[config.mk]
export PLATFORM = ihp-sg13g2
export DESIGN_NAME = ram_arbiter
export DESIGN_NICKNAME = d
export VERILOG_FILES = /design/src/rtl/ram_arbiter.sv
export SDC_FILE = /design/constraint.sdc
export NUM_CORES = 1
export LEC_CHECK = 0
export BUFFER_PORTS_ARGS = -buffer_cell sg13g2_buf_2
export CAP_MARGIN = 20
export CORE_UTILIZATION = 31
export CTS_BUF_LIST = sg13g2_buf_4
export CTS_CLUSTER_DIAMETER = 100
export CTS_CLUSTER_SIZE = 4
export DETAILED_ROUTE_END_ITERATION = 10
export GPL_TIMING_DRIVEN = 1
export SLEW_MARGIN = 20
export SYNTH_ARGS = -nofsm -noshare
export SYNTH_HDL_FRONTEND = slang
export SYNTH_SLANG_ARGS = --single-unit
[constraint.sdc]
create_clock -name clock -period 1.2 [get_ports clock]
set_input_delay 0.12 -clock clock [delete_from_list [all_inputs] [get_ports clock]]
set_output_delay 0.12 -clock clock [all_outputs]
set_load 0.01 [all_outputs]
[src/rtl/ram_arbiter.sv]
// ram_arbiter
//   Shares one single-port RAM between two requesters. Port 0 is instruction
//   fetch and port 1 is the load/store unit. When both request at once, the
//   port that was not served last wins. Each access is run as a short fixed
//   sequence. A write takes IDLE then WR. A read takes IDLE, RD1 and RD2, and
//   returns the data on pN_rdata with a one-cycle pN_rvalid strobe.
//   Every output comes straight from a register.
//
// Ports
//   clock, reset_n            single clock; synchronous active-low reset
//   pN_req/write/addr/wdata   request from port N (held until granted)
//   pN_gnt                    one-cycle grant pulse to port N
//   pN_rvalid/pN_rdata        read return to port N; rdata holds between strobes
//   ram_address/write/data    registered command to the RAM
//   ram_out                   registered read data from the RAM (1-cycle latency)
module ram_arbiter #(
  parameter int ADDR_WIDTH = 9,
  parameter int DATA_WIDTH = 32
) (
  input  logic                  clock,
  input  logic                  reset_n,
  input  logic                  p0_req,
  input  logic                  p0_write,
  input  logic [ADDR_WIDTH-1:0] p0_addr,
  input  logic [DATA_WIDTH-1:0] p0_wdata,
  output logic                  p0_gnt,
  output logic                  p0_rvalid,
  output logic [DATA_WIDTH-1:0] p0_rdata,
  input  logic                  p1_req,
  input  logic                  p1_write,
  input  logic [ADDR_WIDTH-1:0] p1_addr,
  input  logic [DATA_WIDTH-1:0] p1_wdata,
  output logic                  p1_gnt,
  output logic                  p1_rvalid,
  output logic [DATA_WIDTH-1:0] p1_rdata,
  output logic [ADDR_WIDTH-1:0] ram_address,
  output logic                  ram_write,
  output logic [DATA_WIDTH-1:0] ram_data,
  input  logic [DATA_WIDTH-1:0] ram_out
);

  typedef enum logic [1:0] {IDLE, WR, RD1, RD2} state_e;

  state_e                state_q, state_d;
  logic                  last_grant_q, last_grant_d;  // port served most recently
  logic                  owner_q, owner_d;            // port owning the current access
  logic [1:0]            gnt_q, gnt_d;
  logic [1:0]            rvalid_q, rvalid_d;
  logic [DATA_WIDTH-1:0] p0_rdata_q, p0_rdata_d;
  logic [DATA_WIDTH-1:0] p1_rdata_q, p1_rdata_d;
  logic [ADDR_WIDTH-1:0] ram_address_q, ram_address_d;
  logic                  ram_write_q, ram_write_d;
  logic [DATA_WIDTH-1:0] ram_data_q, ram_data_d;

  logic                  win;        // port that wins an IDLE decision
  logic                  win_write;  // the winner's write/read flag

  always_comb begin
    // NOTE: every signal gets a default before the case statement. Without
    // this, a path that does not assign a signal would infer a latch.
    state_d       = state_q;
    last_grant_d  = last_grant_q;
    owner_d       = owner_q;
    gnt_d         = 2'b00;
    rvalid_d      = 2'b00;
    p0_rdata_d    = p0_rdata_q;
    p1_rdata_d    = p1_rdata_q;
    ram_address_d = ram_address_q;
    ram_data_d    = ram_data_q;
    ram_write_d   = 1'b0;

    // Contention goes to the port that was not served last. A lone
    // requester always wins.
    win       = (p0_req && p1_req) ? ~last_grant_q : p1_req;
    win_write = win ? p1_write : p0_write;

    unique case (state_q)
      IDLE: begin
        if (p0_req || p1_req) begin
          owner_d       = win;
          last_grant_d  = win;
          gnt_d[win]    = 1'b1;
          ram_address_d = win ? p1_addr  : p0_addr;
          ram_data_d    = win ? p1_wdata : p0_wdata;
          ram_write_d   = win_write;
          state_d       = win_write ? WR : RD1;
        end
      end
      // The RAM commits the write at the edge that leaves WR.
      WR:  state_d = IDLE;
      // The address is held steady through RD1, so the RAM output is valid in RD2.
      RD1: state_d = RD2;
      RD2: begin
        rvalid_d[owner_q] = 1'b1;
        if (owner_q) p1_rdata_d = ram_out;
        else         p0_rdata_d = ram_out;
        state_d = IDLE;
      end
      default: state_d = IDLE;
    endcase
  end

  // NOTE: sequential state uses non-blocking assignments only. Every register
  // then samples its pre-edge value, whatever order the statements are in.
  always_ff @(posedge clock) begin
    if (!reset_n) begin
      state_q       <= IDLE;
      last_grant_q  <= 1'b1;
      owner_q       <= 1'b0;
      gnt_q         <= 2'b00;
      rvalid_q      <= 2'b00;
      p0_rdata_q    <= '0;
      p1_rdata_q    <= '0;
      ram_address_q <= '0;
      ram_write_q   <= 1'b0;
      ram_data_q    <= '0;
    end else begin
      state_q       <= state_d;
      last_grant_q  <= last_grant_d;
      owner_q       <= owner_d;
      gnt_q         <= gnt_d;
      rvalid_q      <= rvalid_d;
      p0_rdata_q    <= p0_rdata_d;
      p1_rdata_q    <= p1_rdata_d;
      ram_address_q <= ram_address_d;
      ram_write_q   <= ram_write_d;
      ram_data_q    <= ram_data_d;
    end
  end

  assign p0_gnt      = gnt_q[0];
  assign p1_gnt      = gnt_q[1];
  assign p0_rvalid   = rvalid_q[0];
  assign p1_rvalid   = rvalid_q[1];
  assign p0_rdata    = p0_rdata_q;
  assign p1_rdata    = p1_rdata_q;
  assign ram_address = ram_address_q;
  assign ram_write   = ram_write_q;
  assign ram_data    = ram_data_q;

endmodule

[ihp-sg13g2_excerpts/config.mk]
# Some lines of ihp-sg13g2/config.mk
# A value set with ?= is a default, which the design's own settings replace.
export DONT_USE_CELLS += \
sg13g2_lgcp_1 \
sg13g2_sighold \
sg13g2_slgcp_1 \
sg13g2_dfrbp_2
export IO_PLACER_V ?= Metal2
export IO_PLACER_H ?= Metal3
export MIN_ROUTING_LAYER    ?= Metal2
export MAX_ROUTING_LAYER    ?= Metal5
[ihp-sg13g2_excerpts/tech.lef]
# Some lines of ihp-sg13g2/lef/sg13g2_tech.lef
LAYER Metal2
  TYPE ROUTING ;
  DIRECTION VERTICAL ;
  PITCH 0.48 ;
  WIDTH 0.20 ;
END Metal2
LAYER Metal3
  TYPE ROUTING ;
  DIRECTION HORIZONTAL ;
  PITCH 0.42 ;
  WIDTH 0.20 ;
END Metal3
LAYER Metal4
  TYPE ROUTING ;
  DIRECTION VERTICAL ;
  PITCH 0.48 ;
  WIDTH 0.20 ;
END Metal4
LAYER Metal5
  TYPE ROUTING ;
  DIRECTION HORIZONTAL ;
  PITCH 0.42 ;
  WIDTH 0.20 ;
END Metal5
# Some lines of ihp-sg13g2/lef/sg13g2_stdcell.lef
SITE CoreSite
  CLASS CORE ;
  SIZE 0.48 BY 3.78 ;
END CoreSite
[ihp-sg13g2_excerpts/setRC.tcl]
# Some lines of ihp-sg13g2/setRC.tcl
# kohm/um and pF/um, for estimates until the routed wires are extracted.
set_layer_rc -layer Metal2 -resistance 2.53519E-03 -capacitance 1.69121E-04
set_layer_rc -layer Metal3 -resistance 1.54329E-03 -capacitance 1.82832E-04
set_layer_rc -layer Metal4 -resistance 6.31424E-04 -capacitance 1.66454E-04
set_layer_rc -layer Metal5 -resistance 6.84051E-04 -capacitance 8.57431E-05
set_wire_rc -signal -resistance 2.07259E-03 -capacitance 1.73072E-04
set_wire_rc -clock -resistance 2.48603E-03 -capacitance 1.44812E-04
[ihp-sg13g2_excerpts/cells.lib]
/* An excerpt, not the whole library; the values are those that the flow read. Cells: for some kinds
   of gate, the type with the most total area after synthesis of the first run. Some cells of the
   worst setup path after layout of the first run are included. Delay tables are given for some arcs
   of that path, cut to the rows and columns near its slews and loads. Of an arc's conditions, only
   those that set its delay on the path are kept. The other tables are samples, cut to their first
   index points. Other cells, attributes and tables are omitted. */
/* ihp-sg13g2/lib/sg13g2_stdcell_typ_1p20V_25C.lib */
library (sg13g2_stdcell_typ_1p20V_25C) {
  delay_model : table_lookup;
  capacitive_load_unit (1,pf);
  leakage_power_unit : "1pW";
  time_unit : "1ns";
  voltage_unit : "1V";
  nom_temperature : 25;
  nom_voltage : 1.2;
  operating_conditions (sg13g2_stdcell_typ_1p20V_25C) {
    process : 1;
    temperature : 25;
    voltage : 1.2;
  }
  power_lut_template (POWER_7x7ds1) {
    variable_1 : input_transition_time;
    variable_2 : total_output_net_capacitance;
  }
  lu_table_template (TIMING_DELAY_7x7ds1) {
    variable_1 : input_net_transition;
    variable_2 : total_output_net_capacitance;
  }
  power_lut_template (passive_POWER_7x1ds1) {
    variable_1 : input_transition_time;
  }
  cell (sg13g2_a221oi_1) {
    area : 14.5152;
    cell_leakage_power : 157.856;
    pin (Y) {
      direction : "output";
      function : "!((A1*A2)+(B1*B2)+C1)";
      timing () {
        related_pin : "B2";
        timing_sense : negative_unate;
        timing_type : combinational;
        when : "(A1 * !A2 * B1 * !C1)";
        cell_fall (TIMING_DELAY_7x7ds1) {
          index_1 ("0.0966, 0.174, 0.3294");
          index_2 ("0.001, 0.0234");
          values ( \
            "0.0800068, 0.18212", \
            "0.100425, 0.214726", \
            "0.129374, 0.268733" \
          );
        }
      }
      timing () {
        related_pin : "C1";
        timing_sense : negative_unate;
        timing_type : combinational;
        when : "(!A1 * !A2 * B1 * !B2)";
        cell_rise (TIMING_DELAY_7x7ds1) {
          index_1 ("0.0186, 0.0966, 0.174");
          index_2 ("0.001, 0.0234");
          values ( \
            "0.0608354, 0.227885", \
            "0.0892334, 0.26018", \
            "0.109292, 0.292247" \
          );
        }
      }
      internal_power () {
        related_pin : "C1";
        rise_power (POWER_7x7ds1) {
          index_1 ("0.0186, 0.0966");
          index_2 ("0.001, 0.0234");
          values ( \
            "0.00379407, 0.00411218", \
            "0.0036482, 0.00386888" \
          );
        }
      }
    }
    pin (A1) {
      direction : "input";
      capacitance : 0.00296655;
      rise_capacitance : 0.00294125;
      fall_capacitance : 0.00299185;
    }
    pin (A2) {
      direction : "input";
      capacitance : 0.00300247;
      rise_capacitance : 0.00305076;
      fall_capacitance : 0.00295419;
    }
    pin (B1) {
      direction : "input";
      capacitance : 0.00292453;
      rise_capacitance : 0.00291621;
      fall_capacitance : 0.00293285;
    }
    pin (B2) {
      direction : "input";
      capacitance : 0.00302059;
      rise_capacitance : 0.00308525;
      fall_capacitance : 0.00295594;
    }
    pin (C1) {
      direction : "input";
      capacitance : 0.0028559;
      rise_capacitance : 0.00293337;
      fall_capacitance : 0.00277843;
    }
  }
  cell (sg13g2_buf_2) {
    area : 9.072;
    pin (X) {
      direction : "output";
      function : "A";
      timing () {
        related_pin : "A";
        timing_sense : positive_unate;
        timing_type : combinational;
        cell_fall (TIMING_DELAY_7x7ds1) {
          index_1 ("0.0186, 0.0966, 0.174");
          index_2 ("0.001, 0.0468, 0.078");
          values ( \
            "0.0610477, 0.122568, 0.157706", \
            "0.0973287, 0.160149, 0.195372", \
            "0.121182, 0.185907, 0.221283" \
          );
        }
      }
    }
    pin (A) {
      direction : "input";
      capacitance : 0.00261926;
      rise_capacitance : 0.002663;
      fall_capacitance : 0.00257552;
    }
  }
  cell (sg13g2_buf_8) {
    area : 23.5872;
    pin (X) {
      direction : "output";
      function : "A";
      timing () {
        related_pin : "A";
        timing_sense : positive_unate;
        timing_type : combinational;
        cell_fall (TIMING_DELAY_7x7ds1) {
          index_1 ("0.0966, 0.174");
          index_2 ("0.001, 0.1872");
          values ( \
            "0.100198, 0.166951", \
            "0.124937, 0.193854" \
          );
        }
      }
    }
    pin (A) {
      direction : "input";
      capacitance : 0.00856578;
      rise_capacitance : 0.00870885;
      fall_capacitance : 0.00842272;
    }
  }
  cell (sg13g2_dfrbpq_1) {
    area : 48.9888;
    cell_leakage_power : 510.516;
    pin (Q) {
      direction : "output";
      function : "IQ";
      timing () {
        related_pin : "CLK";
        timing_sense : non_unate;
        timing_type : rising_edge;
        cell_fall (TIMING_DELAY_7x7ds1) {
          index_1 ("0.0186, 0.0966");
          index_2 ("0.001, 0.0234");
          values ( \
            "0.154285, 0.209118", \
            "0.191894, 0.246853" \
          );
        }
      }
    }
    pin (CLK) {
      direction : "input";
      capacitance : 0.00276968;
      rise_capacitance : 0.00296935;
      fall_capacitance : 0.00253673;
      internal_power () {
        rise_power (passive_POWER_7x1ds1) {
          index_1 ("0.0186, 0.0966, 0.174");
          values ( \
            "0.0110468, 0.0106605, 0.0106869" \
          );
        }
      }
    }
    pin (D) {
      direction : "input";
      capacitance : 0.00141962;
      rise_capacitance : 0.00140953;
      fall_capacitance : 0.00142972;
    }
    pin (RESET_B) {
      direction : "input";
      capacitance : 0.00508666;
      rise_capacitance : 0.00509659;
      fall_capacitance : 0.00507838;
    }
    ff (IQ,IQN) {
      clear : "RESET_B'";
      clocked_on : "CLK";
      next_state : "D";
    }
  }
  cell (sg13g2_mux2_1) {
    area : 18.144;
    cell_leakage_power : 246.339;
    pin (X) {
      direction : "output";
      function : "(!S*A0)+(S*A1)";
    }
    pin (A0) {
      direction : "input";
      capacitance : 0.00278055;
      rise_capacitance : 0.00282301;
      fall_capacitance : 0.00273808;
    }
    pin (A1) {
      direction : "input";
      capacitance : 0.00288461;
      rise_capacitance : 0.0029269;
      fall_capacitance : 0.00284232;
    }
    pin (S) {
      direction : "input";
      capacitance : 0.00505031;
      rise_capacitance : 0.00509659;
      fall_capacitance : 0.00500403;
    }
  }
  cell (sg13g2_or2_2) {
    area : 10.8864;
    pin (X) {
      direction : "output";
      function : "(A+B)";
      timing () {
        related_pin : "A";
        timing_sense : positive_unate;
        timing_type : combinational;
        cell_fall (TIMING_DELAY_7x7ds1) {
          index_1 ("0.0186, 0.0966");
          index_2 ("0.001, 0.0468");
          values ( \
            "0.120569, 0.199018", \
            "0.151225, 0.230196" \
          );
        }
      }
    }
    pin (A) {
      direction : "input";
      capacitance : 0.00245609;
      rise_capacitance : 0.00244437;
      fall_capacitance : 0.00246782;
    }
    pin (B) {
      direction : "input";
      capacitance : 0.00228363;
      rise_capacitance : 0.00233603;
      fall_capacitance : 0.00223122;
    }
  }
}
Word-level counts from Yosys, hierarchy flattened
Index checks and enable logic that the tools add are counted.

word-level totals
  register bits after elaboration = 114
  memory bits (writable) = 0
  memory bits (read-only) = 0
  memories kept = 0
  bits in latches = 0

operators by class
  bitwise logic cells = 2
  magnitude comparators = 4
  $mul = 0
  shifts and indexed selects = 0
  reductions and logical operators = 11
  divide/modulo/power cells = 0
  add/sub/neg operators = 0
  equality and inequality tests = 4
  mux-type cells = 11

operator list
  kind                count
  $mux 32             1
  $mux 9              1
  $reduce_and 2->1    4
  $pmux 2 s3          1
  $eq 2x2->1 const B  2
  $lt 1x2->1 const B  2
  $mux 1              4
  $mux 2              2
  $logic_and 1x1->1   3
  $reduce_and 3->1    1
  $demux 1 s1         2
  $eq 2x1->1 const B  1
  $ge 1x1->1 const B  2
  $logic_not 2->1     1
  $ne 2x2->1 const B  1
  $not 1->1           2
  $reduce_or 2->1     1
  $logic_or 1x1->1    1

Depth between registers and ports, before layout
Gate-level depths: netlist of the first run.

  depth after elaboration = 6
  gate-level depth with buffers = 6
  mapped depth without buffers = 3

Worst setup path before layout of the first run
OpenSTA, ideal clock, no wires.

  path kind = flip-flop to flip-flop
  from = register state_q[1]
  to = register p0_rdata_q[10] (netlist: p0_rdata[10])
  setup slack = 315 ps
  library setup time = 117 ps
  cell stages (with the launch flop) = 7
  clock period less this slack = 885 ps
  required time = 1083 ps
  path buffers = 3
  arrival = 768 ps
  cells stage by stage = dfrbpq_1 buf_16 nand3b_1 buf_4 buf_8 mux2_1 and2_1

between the ends
  longest elaborated chain between the ends = 2

ends and longest elaborated chain
  what                               RTL line  text
  start: declaration                 44        state_e state_q, state_d;
  start signal: assignment           118       state_q <= state_d;
  $eq 2x2->1                         77        unique case (state_q)
  $reduce_and 2->1 (no source line)  n/a
  end signal: assignment             123       p0_rdata_q <= p0_rdata_d;
  end: declaration                   49        logic [DATA_WIDTH-1:0] p0_rdata_q, p0_rdata_d;

No other way between the ends.
A chain may end at the register's enable or synchronous reset.

Final worst setup path of the first run
  from = register state_q[1]
  to = register ram_data_q[9] (netlist: ram_data[9])

between the ends
  longest elaborated chain between the ends = 2

ends and longest elaborated chain
  what                               RTL line  text
  $logic_not 2->1                    77
  $reduce_and 2->1 (no source line)  n/a
  end signal: assignment             127       ram_data_q <= ram_data_d;
  end: declaration                   53        logic [DATA_WIDTH-1:0] ram_data_q, ram_data_d;

No other way between the ends.

The excerpt's cells in the synthesized netlist of the first run
cells by type
  cell              count  area (um2)
  dfrbpq_1          114    5584.7
  a221oi_1          82     1190.2
  mux2_1            64     1161.2
  buf_8             14     330.2
  buf_2             16     145.2
  or2_2             3      32.7
  other types (20)  250    2179.1
  all cells         543    10623.3

Slew, load and delay along the final worst setup path of the first run
With extracted wires. A load is pins plus wire; the timer also models wire resistance, so a delay can differ from the table's value at that load.

launch
  path kind = flip-flop to flip-flop
  clock arrival at the launching flip-flop = 0.3739 ns

arc by arc
  cell      timing arc  edge in and out  wire delay to the input (ns)  slew at the input (ns)  fanout  load capacitance (pF)  cell delay (ns)  output arrival (ns)
  dfrbpq_1  CLK -> Q    rise -> fall     0.0000                        0.0361                  5       0.0197                 0.2084           0.5823
  or2_2     A -> X      fall -> fall     0.0001                        0.0680                  7       0.0446                 0.2140           0.7963
  buf_8     A -> X      fall -> fall     0.0013                        0.0992                  8       0.0414                 0.1151           0.9127
  buf_2     A -> X      fall -> fall     0.0013                        0.0324                  8       0.0411                 0.1207           1.0347
  a221oi_1  C1 -> Y     fall -> rise     0.0008                        0.0753                  1       0.0058                 0.1175           1.1530
  a221oi_1  B2 -> Y     rise -> fall     0.0001                        0.1378                  1       0.0048                 0.1092           1.2623

end of the path
  arrival = 1.2624 ns
  required time = 1.4399 ns
  setup slack = 0.1776 ns

==> metrics.md, run 1 <==
| Metric | Value |
|---|---|
| Leakage | `1223 nW` |
| Register area share after synthesis | `52.57%` |
| Setup ws final | `0.1776 ns` |
| Slowest stage delay, CP | `approximately 0.21 ns` |
| Num CTS Buffers | `49` |
| Max IR drop VDD | `0.009874 V` |
| Layout Nets | `1,170` |
| Worst min path class | `in2reg` |
| Initial DRC Count | `340` |
| # setup viols final | `0` |
| Final GP Congestion | `0.5523` |
| Tapcell Cnt | `0` |
| First-pass GRT wire length | `42,730 um` |
| Max-fanout violation count | `1` |
| IO Port Bufs | `229` |
| Vias per cell | `5.137` |
| CP Max Fanout | `8` |
| TritonCTS clock tree | `done` |
| Clock sink count | `between 100 and 150` |
| Synth Cell Area | `around 11,000 um2` |
| Crit path arrival time | `1.26 ns` |
| Synth warn | `1` |
| Antenna-violating nets left | `0` |
| Most Frequent Cell on Critical Path | `a221oi_1` |
| Residual DRC | `0` |
| Failing checks | `max-fanout violations` |
| Relative max-transition margin | `91.84%` |
| Worst slew pin tran | `0.2047 ns` |
| Crit share post-route | `85.20%` |
| HP Start | `reset_n` |
| H-tree depth | `5` |
| Total gr overflow | `0` |
| Routed vias | `between 5,000 and 6,000` |
| Worst setup startpoint | `state_q[1]$_SDFFE_PN0P_` |
| Clock Skew | `~0.0098 ns` |
| Wirelength per Cell | `26.52 um` |
| Crit path launch type | `flip-flop` |
| Largest net degree at the start of global routing | `17` |
| Vias in the first global route | `5,892` |
| Util after Layout | `46.51%` |
| Placed Cells | `924` |
| DRT Pass-1 Iters | `4` |
| Critical Path, Cell by Cell | `or2_2 > buf_8 > buf_2 > a221oi_1 > a221oi_1` |
| Commonest non-fill, non-tap cell in the layout | `buf_2` |
| Slew Limit Fails | `0` |
| Synthesized flop and latch total | `114` |
| Fin crit period | `1.022 ns` |
| Ratio of cells with drive above 1 in the final layout | `29.19%` |
| Syn_area_per_cell | `19.56 um2` |
| Die Ht | `between 200 and 250 um` |
| Core ar. | `33,530 um2` |
| Post-route insts no fill | `1,062` |
| Hpwl dp | `between 20,000 and 25,000 um` |
| Cell variety after synth | `26` |
| Area Growth Syn to Fin | `46.80%` |
| Achievable Freq | `978.0 MHz` |
| Die Area | `48,450 um2` |
| Total track usage | `roughly 7.8%` |
| Fin. Hold Viols | `0` |
| Initial antenna violation count | `0` |
| Hold path cells | `3` |
| IO Pins | `230` |
| Worst-path clk slew | `about 0.040 ns` |
| Die W | `~220 um` |
| Commonest cells after routing, fill and taps aside | `buf_2 (244), dfrbpq_1 (114), tiehi (114)` |
| # diodes | `0` |
| RSZ-0062 raised after global routing | `false` |
| Initial core utilization | `31.68%` |
| Skew-Pair Late Insertion Delay | `roughly 0.38 ns` |
| CP max stage cell | `dfrbpq_1` |
| Crit path capture type | `flip-flop` |
| Max cap viols | `0` |
| Root Driver | `buf_4` |
| WP data required | `1.44 ns` |
| PD cells | `609.7 nW/um2` |
| Worst reg2reg startpoint | `state_q[1]$_SDFFE_PN0P_` |
| WS Path Type | `reg2reg` |
| Cell Rows | `48` |
| Clock Tree Buf Depth | `3` |
| Outcome | `finished with violations` |
| Setup TNS | `0 ns` |
| Mapped Cells | `543` |
| Final WL | `about 28,000 um` |
| Dpl ws | `~0.13 ns` |
| Worst Reg-to-Reg Cells | `5` |
registers in the layout, summed over array words and instances (netlist names):
name          flops
p0_rdata         32
ram_write         1
last_grant_q      1
rvalid_q          2
state_q           2
p1_rdata         32
ram_address       9
owner_q           1
ram_data         32
gnt_q             2
power breakdown:
group	internal, W	switching, W
Combinational	0.000665	0.000650
Clock	0.00152	0.00115
Sequential	0.00544	0.0000880
metal layers:
| layer | up-vias | wire length, um | global-route usage (%) |
|---|---|---|---|
| Metal3 | 89 | 12210 | 12.12 |
| Metal1 | 2945 | - | - |
| Metal2 | 2421 | 15440 | 19.72 |
| Metal4 | 0 | 515 | 0 |
| Metal5 | - | 0 | 0 |
cells in the mapped netlist:
| library cell | n | area share (%) |
|---|---|---|
| a21oi_1 | 5 | 0.43 |
| a221oi_1 | 82 | 11 |
| and2_1 | 106 | 9.1 |
| buf_1 | 17 | 1.2 |
| buf_16 | 1 | 0.43 |
| buf_2 | 16 | 1.4 |
| buf_4 | 11 | 1.5 |
| buf_8 | 14 | 3.1 |
| dfrbpq_1 | 114 | 53 |
| inv_1 | 43 | 2.2 |
| inv_2 | 1 | 0.068 |
| inv_4 | 1 | 0.10 |
| mux2_1 | 64 | 11 |
| nand2_1 | 1 | 0.068 |
| nand2_2 | 1 | 0.10 |
| nand2b_1 | 1 | 0.085 |
| nand3_1 | 5 | 0.43 |
| nand3b_1 | 1 | 0.12 |
| nor2_1 | 3 | 0.20 |
| nor2_2 | 1 | 0.10 |
| nor2b_1 | 1 | 0.085 |
| nor3_1 | 3 | 0.26 |
| nor4_1 | 2 | 0.20 |
| o21ai_1 | 45 | 3.8 |
| or2_2 | 3 | 0.31 |
| tiehi | 1 | 0.068 |
final timing paths:
path / slack, ns / endpoint
max: 0.18 / ram_data[9]$_SDFFE_PN0P_
min reg2reg: 0.30 / ram_data[10]$_SDFFE_PN0P_
min: 0.06 / last_grant_q$_SDFFE_PN1P_
max reg2reg: 0.18 / ram_data[9]$_SDFFE_PN0P_
repair_timing:
| item | in CTS | in global routing |
|---|---|---|
| hold buffers | 74 | 1 |
| setup buffers | 0 | 0 |
| endpoints found under the hold margin | 98 | 2 |
| gates resized for setup | 0 | 0 |
critical path, delay by kind of cell (launching register included):
kind	cells	cell delay, ns
compound gates	2	0.23
simple gates	1	0.21
buf+inv	2	0.24
flops	1	0.21
per-stage QoR:
step           area [um2]  total power (W)  hold WS, ns
2_1_floorplan       11440         0.006253       0.2302
3_3_place_gp        13580         0.006718       0.2884
3_5_place_dp        13580         0.006735       0.2925
4_1_cts             15580         0.009563     0.005159
5_1_grt             15590         0.009927      0.04073
6_report            15590         0.009508      0.06389
cell families (layout without fill, tap and decap cells):
kind of cell / after synthesis / in the layout / share of synthesized area (%)
DFF: 114 / 114 / 52.57
buffers and inverters: 104 / 510 / 9.940
other: 1 / 114 / 0.06832
and+or+nand+nor: 128 / 128 / 11.02
muxes: 64 / 64 / 10.93
AOI/OAI and AO/OA: 132 / 132 / 15.47
layout make-up:
cell class | count | area (um2)
clock buffer | 49 | 711.2
fill | 1991 | 17940
multi-input combinational | 324 | 3975
clock inverter | 14 | 76.20
inverter | 45 | 252.2
timing repair buffer | 402 | 4168
sequential | 114 | 5585
tie | 114 | 827.4
Power figures use the tool's default switching activity.
==> inputs of run 2 (changes only) <==
--- a/config.mk
+++ b/config.mk
@@ -5,10 +5,10 @@
 export SDC_FILE = /design/constraint.sdc
 export NUM_CORES = 1
 export LEC_CHECK = 0
-export BUFFER_PORTS_ARGS = -buffer_cell sg13g2_buf_2
+export BUFFER_PORTS_ARGS = -buffer_cell sg13g2_buf_4
 export CAP_MARGIN = 20
 export CORE_UTILIZATION = 31
-export CTS_BUF_LIST = sg13g2_buf_4
+export CTS_BUF_LIST = sg13g2_buf_8
 export CTS_CLUSTER_DIAMETER = 100
 export CTS_CLUSTER_SIZE = 4
 export DETAILED_ROUTE_END_ITERATION = 10
==> run 2 against run 1 <==
The flow still finishes with violations (max-fanout violations); sequential share of layout area decreased by 2.3 points; total power is 19% higher; via count down 2.7%; worst hold slack worse by 0.040 ns; global-route usage hardly changed; non-clock buffer count down 34; first-iteration DRC count is 31% lower; critical path depth unchanged; utilization increased by 3.2 points; die area is the same; final area up 6.8%; register-to-register slack worse by 0.07 ns.
==> metrics.md, run 2 (synthesis results as in run 1) <==
| Metric | Value |
|---|---|
| Slew Limit Fails | `0` |
| Setup ws final | `0.1090 ns` |
| Clock sink count | `between 100 and 150` |
| Hpwl dp | `22,080 um` |
| Commonest non-fill, non-tap cell in the layout | `buf_4` |
| Clock Skew | `0.006936 ns` |
| Max-fanout violation count | `1` |
| # setup viols final | `0` |
| Outcome | `finished with violations` |
| Worst Reg-to-Reg Cells | `5` |
| Layout Nets | `around 1,100` |
| Worst-path clk slew | `0.02 ns` |
| Initial core utilization | `about a third` |
| Hold path cells | `3` |
| Die Ht | `220.1 um` |
| DRT Pass-1 Iters | `4` |
| Final WL | `27,820 um` |
| Crit share post-route | `roughly nine tenths` |
| HP Start | `p0_wdata[22]` |
| End of the worst register-to-register path | `ram_data[1]$_SDFFE_PN0P_` |
| RSZ-0062 raised after global routing | `false` |
| Root Driver | `buf_8` |
| Crit path launch type | `flip-flop` |
| Largest net degree at the start of global routing | `17` |
| Residual DRC | `0` |
| Relative max-transition margin | `92.53%` |
| Fin crit period | `around 1.1 ns` |
| Area taken by multi-input logic gates | `3975 um2` |
| Tapcell Cnt | `0` |
| Antenna-violating nets left | `0` |
| First-pass GRT wire length | `42,070 um` |
| Crit path arrival time | `1.24 ns` |
| CP Max Fanout | `8` |
| Total gr overflow | `0` |
| Leakage | `1194 nW` |
| Ratio of cells with drive above 1 in the final layout | `29.86%` |
| Crit path capture type | `flip-flop` |
| IO Pins | `230` |
| Placed Cells | `926` |
| Fin. Hold Viols | `0` |
| Commonest cells after routing, fill and taps aside | `buf_4 (231), dfrbpq_1 (114), tiehi (114)` |
| Achievable Freq | `around 920 MHz` |
| Die Area | `48,450 um2` |
| WP data required | `between 1 and 1.5 ns` |
| WHS | `0.02393 ns` |
| Max IR drop VDD | `approximately 0.012 V` |
| Fillers | `1,922` |
| PD cells | `681.8 nW/um2` |
| IO Port Bufs | `229` |
| Initial antenna violation count | `0` |
| WS Path Type | `reg2reg` |
| Routed vias | `5,310` |
| Max cap viols | `0` |
| Worst min path class | `in2reg` |
| Cts hold-fix bufs | `28` |
| Vias per cell | `5.165` |
| Worst slew pin tran | `between 0.15 and 0.2 ns` |
| Post-route insts no fill | `1,028` |
| Skew-Pair Late Insertion Delay | `0.30 ns` |
| Total track usage | `under 10%` |
| Setup TNS | `0 ns` |
| Post-CTS Setup Bufs | `0` |
| Wirelength per Cell | `27.06 um` |
| Register-to-register setup slack | `0.11 ns` |
| Dpl ws | `roughly 0.13 ns` |
| Register area | `5585 um2` |
| Die W | `~220 um` |
| Cell Rows | `48` |
| Total power | `0.01135 W` |
| Core ar. | `33,530 um2` |
| Final GP Congestion | `0.5547` |
| Failing checks | `max-fanout violations` |
| Area Growth Syn to Fin | `56.76%` |
| H-tree depth | `5` |
| Initial DRC Count | `between 200 and 250` |
| Clock Tree Buf Depth | `3` |
| Worst reg2reg startpoint | `state_q[1]$_SDFFE_PN0P_` |
| # diodes | `0` |
| Resize count post-CTS | `0` |
| Num CTS Buffers | `just under 50` |
| TritonCTS clock tree | `done` |
| Vias in the first global route | `slightly below 6,000` |
| WHS Endpoint | `ram_data[22]$_SDFFE_PN0P_` |
==> run 2: routing by layer <==
metal | GRT usage [%] | routed length (um) | vias up
Metal5 | 0 | 0 | -
Metal4 | 0.2447 | 668 | 0
Metal3 | 12.57 | 12520 | 80
Metal2 | 18.80 | 14630 | 2346
Metal1 | - | - | 2884
==> run 2: layout make-up <==
class                      count  share of cell area, %
multi-input combinational    324                  23.87
inverter                      45                  1.514
clock inverter                14                 0.4576
sequential                   114                  33.54
timing repair buffer         368                  28.71
tie                          114                  4.968
clock buffer                  49                  6.940
==> run 2: how the worst max path moves through the flow <==
stage                             from                         to  slack, ns  cells past startpoint
2_1_floorplan  state_q[1]$_SDFFE_PN0P_  p0_rdata[10]$_SDFFE_PN0P_       0.32                      6
3_3_place_gp                    p1_req  ram_data[30]$_SDFFE_PN0P_       0.17                      6
6_report       state_q[1]$_SDFFE_PN0P_   ram_data[1]$_SDFFE_PN0P_       0.11                      5
5_1_grt        state_q[1]$_SDFFE_PN0P_  ram_data[18]$_SDFFE_PN0P_       0.01                      5
4_1_cts        state_q[1]$_SDFFE_PN0P_  ram_data[16]$_SDFFE_PN0P_       0.12                      5
3_5_place_dp   state_q[1]$_SDFFE_PN0P_  ram_data[16]$_SDFFE_PN0P_       0.13                      5
==> run 2: power by group <==
part / internal [W] / switching, W
Clock: 0.00301 / 0.00140
Sequential: 0.00545 / 0.0000863
Combinational: 0.000757 / 0.000642
Total: 0.00922 / 0.00213
==> run 2: through the flow <==
step | area [um2] | utilization (%)
finish | 16650 | 49.66
global route | 16650 | 49.66
CTS | 16470 | 49.13
detailed placement | 14780 | 44.09
global placement | 14770 | 44.05
floorplan | 11440 | -
==> run 2: worst max-delay path, stage by stage, from the launching register on <==
cell and delay, ns:
dfrbpq_1 0.22, or2_2 0.20, buf_1 0.11, buf_1 0.16, a221oi_1 0.08, a221oi_1 0.16
